**src/rtl/rx_pkg.sv**
```systemverilog
// ---------------------------------------------------------------------------
// rx_pkg : shared FSM encoding and synchronizer depth for the serial receiver
// Revision: 1.0
// ---------------------------------------------------------------------------
`default_nettype none

package rx_pkg;

  localparam int SYNC_DEPTH = 2;

  typedef enum logic [1:0] {
    IDLE  = 2'd0,
    START = 2'd1,
    DATA  = 2'd2,
    STOP  = 2'd3
  } state_t;

endpackage

`default_nettype wire

```
**src/rtl/rx_edge_det.sv**
```systemverilog
// ---------------------------------------------------------------------------
// edge_det : synchronizer followed by a one-cycle rising-edge pulse
// Revision: 1.0
// ---------------------------------------------------------------------------
`default_nettype none

module edge_det
  import rx_pkg::*;
(
  input  logic clk,
  input  logic rst_n,
  input  logic d,
  output logic rise
);

  logic [SYNC_DEPTH-1:0] sync;
  logic                  prev;

  always_ff @(posedge clk or negedge rst_n) begin
    if (!rst_n) begin
      sync <= '0;
      prev <= 1'b0;
    end else begin
      sync <= {sync[SYNC_DEPTH-2:0], d};
      prev <= sync[SYNC_DEPTH-1];
    end
  end

  assign rise = sync[SYNC_DEPTH-1] & ~prev;

endmodule

`default_nettype wire

```
**src/rtl/rx.sv**
```systemverilog
// ---------------------------------------------------------------------------
// rx : oversampling serial receiver (MSB first) with framing/overrun flags
// Revision: 1.0
// ---------------------------------------------------------------------------
`default_nettype none

module rx
  import rx_pkg::*;
#(
  parameter int WIDTH_DATA = 8,
  parameter int NB_STOP    = 2,
  parameter int OVERSAMPLE = 16
) (
  input  logic                  i_clk,
  input  logic                  i_nrst,
  input  logic                  clk_rx,
  input  logic                  i_buf,
  output logic [WIDTH_DATA-1:0] o_data,
  output logic                  o_rdy,
  input  logic                  i_re,
  output logic                  o_ferr,
  output logic                  o_ovr
);

  localparam int BIT_MAX = (WIDTH_DATA > NB_STOP) ? WIDTH_DATA : NB_STOP;
  localparam int BW      = $clog2(BIT_MAX + 1);
  localparam int OW      = $clog2(OVERSAMPLE);

  localparam logic [OW-1:0] OS_MID    = OW'(OVERSAMPLE / 2 - 1);
  localparam logic [OW-1:0] OS_LAST   = OW'(OVERSAMPLE - 1);
  localparam logic [BW-1:0] DATA_LAST = BW'(WIDTH_DATA - 1);
  localparam logic [BW-1:0] STOP_LAST = BW'(NB_STOP - 1);

  logic                  tick;
  logic [SYNC_DEPTH-1:0] line_sync;
  logic                  line;

  state_t                state, state_nxt;
  logic [OW-1:0]         os_cnt, os_cnt_nxt;
  logic [BW-1:0]         bit_cnt, bit_cnt_nxt;
  logic [WIDTH_DATA-1:0] shift, shift_nxt;
  logic                  ferr_acc, ferr_acc_nxt;
  logic                  done;

  edge_det u_tick (
    .clk   (i_clk),
    .rst_n (i_nrst),
    .d     (clk_rx),
    .rise  (tick)
  );

  // Line idles high, so the synchronizer resets to 1 to avoid a false start.
  always_ff @(posedge i_clk or negedge i_nrst) begin
    if (!i_nrst) line_sync <= '1;
    else         line_sync <= {line_sync[SYNC_DEPTH-2:0], i_buf};
  end

  assign line = line_sync[SYNC_DEPTH-1];

  always_ff @(posedge i_clk or negedge i_nrst) begin
    if (!i_nrst) begin
      state    <= IDLE;
      os_cnt   <= '0;
      bit_cnt  <= '0;
      shift    <= '0;
      ferr_acc <= 1'b0;
    end else begin
      state    <= state_nxt;
      os_cnt   <= os_cnt_nxt;
      bit_cnt  <= bit_cnt_nxt;
      shift    <= shift_nxt;
      ferr_acc <= ferr_acc_nxt;
    end
  end

  always_comb begin
    state_nxt    = state;
    os_cnt_nxt   = os_cnt;
    bit_cnt_nxt  = bit_cnt;
    shift_nxt    = shift;
    ferr_acc_nxt = ferr_acc;
    done         = 1'b0;
    if (tick) begin
      case (state)
        IDLE: begin
          if (!line) begin
            state_nxt  = START;
            os_cnt_nxt = '0;
          end
        end
        START: begin
          if (os_cnt == OS_MID) begin
            os_cnt_nxt   = '0;
            bit_cnt_nxt  = '0;
            ferr_acc_nxt = 1'b0;
            state_nxt    = line ? IDLE : DATA;
          end else begin
            os_cnt_nxt = os_cnt + OW'(1);
          end
        end
        DATA: begin
          if (os_cnt == OS_LAST) begin
            os_cnt_nxt = '0;
            shift_nxt  = {shift[WIDTH_DATA-2:0], line};
            if (bit_cnt == DATA_LAST) begin
              bit_cnt_nxt = '0;
              state_nxt   = STOP;
            end else begin
              bit_cnt_nxt = bit_cnt + BW'(1);
            end
          end else begin
            os_cnt_nxt = os_cnt + OW'(1);
          end
        end
        STOP: begin
          if (os_cnt == OS_LAST) begin
            os_cnt_nxt = '0;
            if (!line) ferr_acc_nxt = 1'b1;
            if (bit_cnt == STOP_LAST) begin
              bit_cnt_nxt = '0;
              state_nxt   = IDLE;
              done        = 1'b1;
            end else begin
              bit_cnt_nxt = bit_cnt + BW'(1);
            end
          end else begin
            os_cnt_nxt = os_cnt + OW'(1);
          end
        end
        default: state_nxt = IDLE;
      endcase
    end
  end

  // Completion takes priority over a coincident read strobe.
  always_ff @(posedge i_clk or negedge i_nrst) begin
    if (!i_nrst) begin
      o_data <= '0;
      o_rdy  <= 1'b0;
      o_ferr <= 1'b0;
      o_ovr  <= 1'b0;
    end else if (done) begin
      o_data <= shift;
      o_ferr <= ferr_acc_nxt;
      o_ovr  <= o_rdy;
      o_rdy  <= 1'b1;
    end else if (i_re) begin
      o_rdy  <= 1'b0;
    end
  end

endmodule

`default_nettype wire

```
**config.mk**
```make
export PLATFORM = asap7
export DESIGN_NAME = rx
export DESIGN_NICKNAME = d
export VERILOG_FILES = /design/src/rtl/rx_pkg.sv /design/src/rtl/rx_edge_det.sv /design/src/rtl/rx.sv
export SDC_FILE = /design/constraint.sdc
export NUM_CORES = 1
export LEC_CHECK = 0
export BUFFER_PORTS_ARGS = -buffer_cell BUFx2_ASAP7_75t_R
export CORE_MARGIN = 1.5
export CORE_UTILIZATION = 55
export CORNER = BC
export DETAILED_ROUTE_END_ITERATION = 7
export PLACE_DENSITY = 0.84
export REMOVE_ABC_BUFFERS = 1
export SYNTH_ARGS = -nofsm -noshare
export SYNTH_HDL_FRONTEND = slang
export SYNTH_HIERARCHICAL = 1
export SYNTH_MINIMUM_KEEP_SIZE = 0
export SYNTH_SLANG_ARGS = --single-unit
export TNS_END_PERCENT = 10
```
**constraint.sdc**
```tcl
# times in ps, capacitances in fF
create_clock -name i_clk -period 215 [get_ports i_clk]
set_input_delay 10.75 -clock i_clk [delete_from_list [all_inputs] [get_ports i_clk]]
set_output_delay 10.75 -clock i_clk [all_outputs]
set_load 0.5 [all_outputs]
```
==> results of run 1 <==
[how the worst max path moves through the flow]
stage               cells past startpoint                     to                      from  slack [ps]
floorplan                               4      o_ovr$_DFFE_PN0P_     os_cnt[0]$_DFFE_PN0P_         -12
global placement                        7  o_data[3]$_DFFE_PN0P_  u_tick/sync[1]$_DFF_PN0_          25
detailed placement                      7  o_data[1]$_DFFE_PN0P_  u_tick/sync[1]$_DFF_PN0_          23
CTS                                     7  o_data[1]$_DFFE_PN0P_  u_tick/sync[1]$_DFF_PN0_          20
global route                            7  o_data[1]$_DFFE_PN0P_  u_tick/sync[1]$_DFF_PN0_          14
finish                                  7  o_data[1]$_DFFE_PN0P_  u_tick/sync[1]$_DFF_PN0_          19
[through the flow]
| stage | util | hold slack [ps] |
|---|---|---|
| finish | 0.691 | 5.80 |
| global route | 0.691 | 3.86 |
| CTS | 0.691 | 4.43 |
| detailed placement | 0.655 | 11.9 |
| global placement | 0.655 | 11.9 |
| floorplan | - | -15.0 |
[power breakdown]
group / switching (W) / leakage, nW / total, W / internal [W]
Sequential: 0.0000164 / 3.64 / 0.000200 / 0.000184
Combinational: 0.000108 / 10.8 / 0.000206 / 0.0000985
Clock: 0.0000831 / 0.647 / 0.000169 / 0.0000860
[final cells by class]
class / instances / area, um^2
Tie cell: 35 / 1.53
Multi-Input combinational cell: 97 / 10.6
Tap cell: 50 / 1.46
Sequential cell: 35 / 13.3
Timing Repair Buffer: 41 / 3.21
Inverter: 25 / 1.12
Clock buffer: 7 / 0.773
Clock inverter: 1 / 0.0729
Fill cell: 223 / 14.3
[cell usage after synthesis]
cell	instances	area, um^2
AND2x2	11	0.962
AND2x4	1	0.146
AND3x1	4	0.350
AND4x1	4	0.408
AND5x1	1	0.117
AO21x1	6	0.525
AO221x1	1	0.146
AO32x1	1	0.117
AOI211x1	1	0.175
AOI21x1	18	2.10
BUFx2	8	0.583
BUFx6f	3	0.437
DFFASRHQNx1	35	13.3
INVx1	24	1.05
INVx3	1	0.0729
NAND2x1	4	0.350
NOR2x1	4	0.350
NOR3x1	3	0.481
OA211x2	4	0.467
OA21x2	12	1.22
OA31x2	2	0.437
OAI21x1	5	0.583
OAI22x1	2	0.292
OR2x2	3	0.262
OR3x1	3	0.262
OR4x1	4	0.408
OR5x1	2	0.233
TIEHIx1	2	0.0875
XOR2x2	1	0.160
[cell families (layout without fill, tap and decap cells)]
family,Yosys count,count (layout),synth area share
compound gates,52,52,0.233
xor+xnor,1,1,0.00616
buf+inv,36,74,0.0823
flops,35,35,0.509
other cells,2,35,0.00336
simple gates,44,44,0.166
[sequential cells by signal (all words and copies together), names as in the netlist]
| register | flops |
|---|---|
| o_ovr | 1 |
| u_tick/sync | 2 |
| o_rdy | 1 |
| bit_cnt | 4 |
| o_data | 8 |
| o_ferr | 1 |
| ferr_acc | 1 |
| line_sync | 2 |
| state | 2 |
| os_cnt | 4 |
| u_tick/prev | 1 |
| shift | 8 |
[timing repair]
| item | in CTS | in global routing |
|---|---|---|
| endpoints found under the hold margin | 15 | 0 |
| hold buffers | 11 | 0 |
| resized for setup | 0 | 0 |
[critical path: cells and delay by family, from the launching register on]
kind | cells | cell delay [ps]
AND/OR/NAND/NOR | 2 | 65
flip-flops | 1 | 48
buffers and inverters | 3 | 41
AO/OA/AOI/OAI | 2 | 27
[metal layers]
layer,track usage,wire length (um),part of all wire,vias to the layer above
M7,0,0,0,-
M6,0,0,0,0
M5,0.0166,12,0.029,0
M4,0.0214,42,0.10,16
M3,0.113,212,0.51,113
M2,0.124,149,0.36,974
M1,-,-,-,676
==> metrics.txt, run 1 <==
cts bufs inserted 5; Synth cell types 29; drc violations 0; pre-CTS setup slack 22.6 ps; Slew Viols, Final 0; Worst Hold Class primary input to flip-flop; Crit Path Category flip-flop to flip-flop; final instance area 32.0 um^2; most frequent cells in the layout DFFASRHQNx1, TIEHIx1, BUFx2; maximum vdd drop about 0.0055 V; postcts setup bufs 0; Initial Util 0.563; PnR worst setup slack 19.1 ps; CTS root buf BUFx2; CTS Buffer Depth 2; setup tns final 0 ps; fmax slightly above 5000 MHz; LEAKAGE about 15 nW; Reg-to-Reg Start u_tick/sync[1]$_DFF_PN0_; R2R Path End o_data[1]$_DFFE_PN0P_; per-cell routed wire length between 1 and 1.5 um; hold_sp i_buf; status completed; # clock sinks 35; Post-Syn Area per Cell approximately 0.15 um^2; Post-Syn Area ~26 um^2; Power, Total 0.000576 W; Clock Skews 3.31 ps; first-pass GRT wire length between 700 and 800 um; DP Area a little over 30 um^2; Via density about 6.1; Seq/Total Area, Yosys 0.509; Period minus WS final ~200 ps; number of global-route vias before repair approximately 1700; Synth warnings 33; RSZ-0062 raised after global routing no; DRT iter0 DRCs 47; Rows 25; slowest CP cell DFFASRHQNx1; Worst setup EP type flip-flop; Syn Inst Count between 150 and 200; Congestion Overflow GR 0; Die Area ~98 um^2; GPL Wtd Cong roughly 0.55; CTS tree done; post-DP HPWL approximately 320 um; Max-cap violations 0; wirelength, routed between 400 and 500 um; clock-pin slew on the worst setup and hold paths between 20 and 25 ps; crit-path max FO 9; top-level I/O count 16; Tot GR Track Use 0.0565; via count ~1800; share of layout cells above drive strength 1 0.349; Routed Antenna Nets 0; antenna diode count 0; die height approximately 9.9 um; H-tree depth 2; crit path launch type flip-flop; Final Hold Fails 0; flop2flop setup slack around 19 ps; Layout Nets ~250; Die Wd approximately 9.9 um; clock insertion delay at the later pin of the skew report roughly 38 ps; Worst Max-Slew Pin Slew approximately 70 ps; Final Non-Filler Cells between 200 and 300; WHS Endpoint line_sync[0]$_DFF_PN1_; Worst Path Arrival 221 ps; hold depth 4; placed cell count around 270; Reg2Reg Depth 7; CORE AREA 46.3 um^2; Slew headroom 0.786; CP cell instances INVx3 -> AND2x4 -> INVx1 -> OR5x1 -> BUFx3 -> OA21x2 -> AOI21x1; PwrDens between 15000 and 20000 nW/um^2; Pre-antenna DRT Iters 4; # setup viols final 0; input/output buffers 15; final period utilization 0.911; CP max stage delay between 40 and 50 ps; Worst EP required between 200 and 250 ps; P&R area growth vs syn 22.8%; largest net degree at the start of global routing 24; #FFs+latches synth 35
(Power assumes the default switching activity.)
==> inputs of run 2 (changes only) <==
Settings changed: CORE_MARGIN 1.5 to default.
==> run 2 against run 1 <==
  * Global-route usage rose by 1.3 points
  * Sequential power rose by 7%
  * Hold slack got worse by 1.5 ps
  * Maximum frequency rose by 0.75%
  * Clock power fell by 12%
  * Wire length fell by 0.72%
  * Clock skew fell by 0.26 ps
==> metrics.txt, run 2 (same netlist as run 1, synthesis figures left out) <==
Fillers 230 (+3.1%); crit path launch type flip-flop; biggest regs o_data (8), shift (8); P&R area growth vs syn 19.9%; CTS tree done; final period utilization 0.905 (-0.00681); Worst EP required 240 ps (about the same); DRT iter0 DRCs 43 (-8.5%); top-level I/O count 16 (unchanged); slowest CP cell DFFASRHQNx1; DR WL M4 38 um (-9.5%); Congestion Overflow GR 0 (unchanged); Routed Antenna Nets 0 (unchanged); input/output buffers 15 (unchanged); CTS root buf BUFx2; die height 8.88 um (-10%); # setup viols final 0 (unchanged); Slew headroom 0.757 (-0.0292); Rows 25 (unchanged); most frequent cells in the layout DFFASRHQNx1, TIEHIx1, BUFx2; first-pass GRT wire length 693 um (-5.2%); Via density 6.23 (+1.9%); Worst Max-Slew Pin Slew 77.7 ps (+9.34 ps); Worst Path Arrival 219 ps (-2 ps); Final Non-Filler Cells 284 (-2.4%); Slew Viols, Final 0 (unchanged); Buf/Inv on CP 1 (-2); Hold Slack 4.34 ps (-1.45 ps); # clock sinks 35 (unchanged); post-DP HPWL 309 um (-2.0%); crit-path max FO 10 (+1); Crit Path Category flip-flop to flip-flop; pre-CTS setup slack 26.4 ps (+3.86 ps); fmax 5140 MHz (+0.75%); RSZ-0062 raised after global routing no; CTS Buffer Depth 2 (unchanged); Layout Nets 238 (-2.9%); per-cell routed wire length 1.45 um (+1.7%); LEAKAGE 14.1 nW (-7.0%); Period minus WS final 194 ps (-1.46 ps); GPL Wtd Cong 0.535 (-2.2%); PnR worst setup slack 20.5 ps (+1.46 ps); Worst path top cell family by delay simple AND/OR/NAND/NOR gates; cts bufs inserted 5 (unchanged); status completed; PwrDens 17300 nW/um^2 (-3.8%); multi-input combinational cell area 10.6 um^2 (unchanged); DP Area 29.7 um^2 (-2.0%); Initial Util 0.567 (+0.00446); antenna diode count 0 (unchanged); Tot GR Track Use 0.0691 (+0.0126); Max-cap violations 0 (unchanged); placed cell count 265 (-2.6%); clock insertion delay at the later pin of the skew report 38 ps (about the same); Hold Buf Count CTS 11 (unchanged); Die Wd 8.88 um (-10%); clock-pin slew on the worst setup and hold paths 25 ps (+2 ps); FF+latch area 13.3 um^2 (unchanged); Final Hold Fails 0 (unchanged); final instance area 31.2 um^2 (-2.3%); Worst Hold Class primary input to flip-flop; maximum vdd drop 0.00480 V (-13%); DRT M2 WL 148 um (-0.67%); largest net degree at the start of global routing 19 (-21%); DR WL M3 217 um (+2.4%); CP cell instances OR3x1 -> OR5x1 -> BUFx3 -> OA21x2 -> AOI21x1; postcts setup bufs 0 (unchanged); drc violations 0 (unchanged); Die Area 78.9 um^2 (-19%); Pre-antenna DRT Iters 3 (-1); Clock Skews 3.05 ps (-0.262 ps); share of layout cells above drive strength 1 0.329 (-0.0195); via count 1769 (-0.56%); H-tree depth 2 (unchanged); post-CTS resize count 0 (unchanged); setup tns final 0 ps (unchanged); CORE AREA 45.9 um^2 (-0.79%); number of global-route vias before repair 1570 (-6.8%); wirelength, routed 413 um (-0.72%); CP max stage delay 54 ps (+7 ps); Worst setup EP type flip-flop
-- run 2: changes by cell type in the layout (fill, tap and decap cells not counted) --
cell	previous run	this run
BUFx12	1	0
INVx3	2	1
BUFx2	31	32
BUFx3	15	8
INVx5	0	1
-- run 2: worst min-delay path: cells and delay by family --
kind,cells,cell delay (ps)
buf+inv,4,46
-- run 2: final timing paths --
kind / start / to / slack [ps] / cells after the start
worst max-delay path: os_cnt[2]$_DFFE_PN0P_ / o_data[4]$_DFFE_PN0P_ / 21 / 5
max in group asynchronous: i_nrst / line_sync[0]$_DFF_PN1_ / 168 / 4
min in group asynchronous: i_nrst / o_data[2]$_DFFE_PN0P_ / 7 / 4
worst min-delay path: i_buf / line_sync[0]$_DFF_PN1_ / 4 / 4
worst min register to register: u_tick/sync[0]$_DFF_PN0_ / u_tick/sync[1]$_DFF_PN0_ / 33 / 1
worst max register to register: os_cnt[2]$_DFFE_PN0P_ / o_data[4]$_DFFE_PN0P_ / 21 / 5
-- run 2: layout make-up --
class                   instances  area share
inverters                      25      0.0359
well taps                      50      0.0467
flip-flops and latches         35       0.425
multi-input cells              97       0.338
clock inverters                 1     0.00327
tie cells                      35      0.0490
repair buffers                 34      0.0831
clock buffers                   7      0.0196
-- run 2: per-stage QoR --
step / total power, W / util
6_report: 0.000541 / 0.680
5_1_grt: 0.000556 / 0.680
4_1_cts: 0.000541 / 0.680
2_1_floorplan: 0.000352 / -
3_5_place_dp: 0.000392 / 0.647
3_3_place_gp: 0.000391 / 0.647
-- run 2: power breakdown --
group          leakage [nW]  switching, W  internal, W
Clock                 0.495     0.0000854    0.0000621
Sequential             3.64     0.0000305     0.000184
Combinational          9.93     0.0000903    0.0000889
Total                  14.1      0.000206     0.000335
-- run 2: layer usage --
layer	track usage	vias to the layer above	share of wire
M1	-	662	-
M2	0.149	997	0.36
M3	0.142	93	0.53
M4	0.0233	17	0.092
M5	0.0221	0	0.022
M6	0	0	0
M7	0	-	0
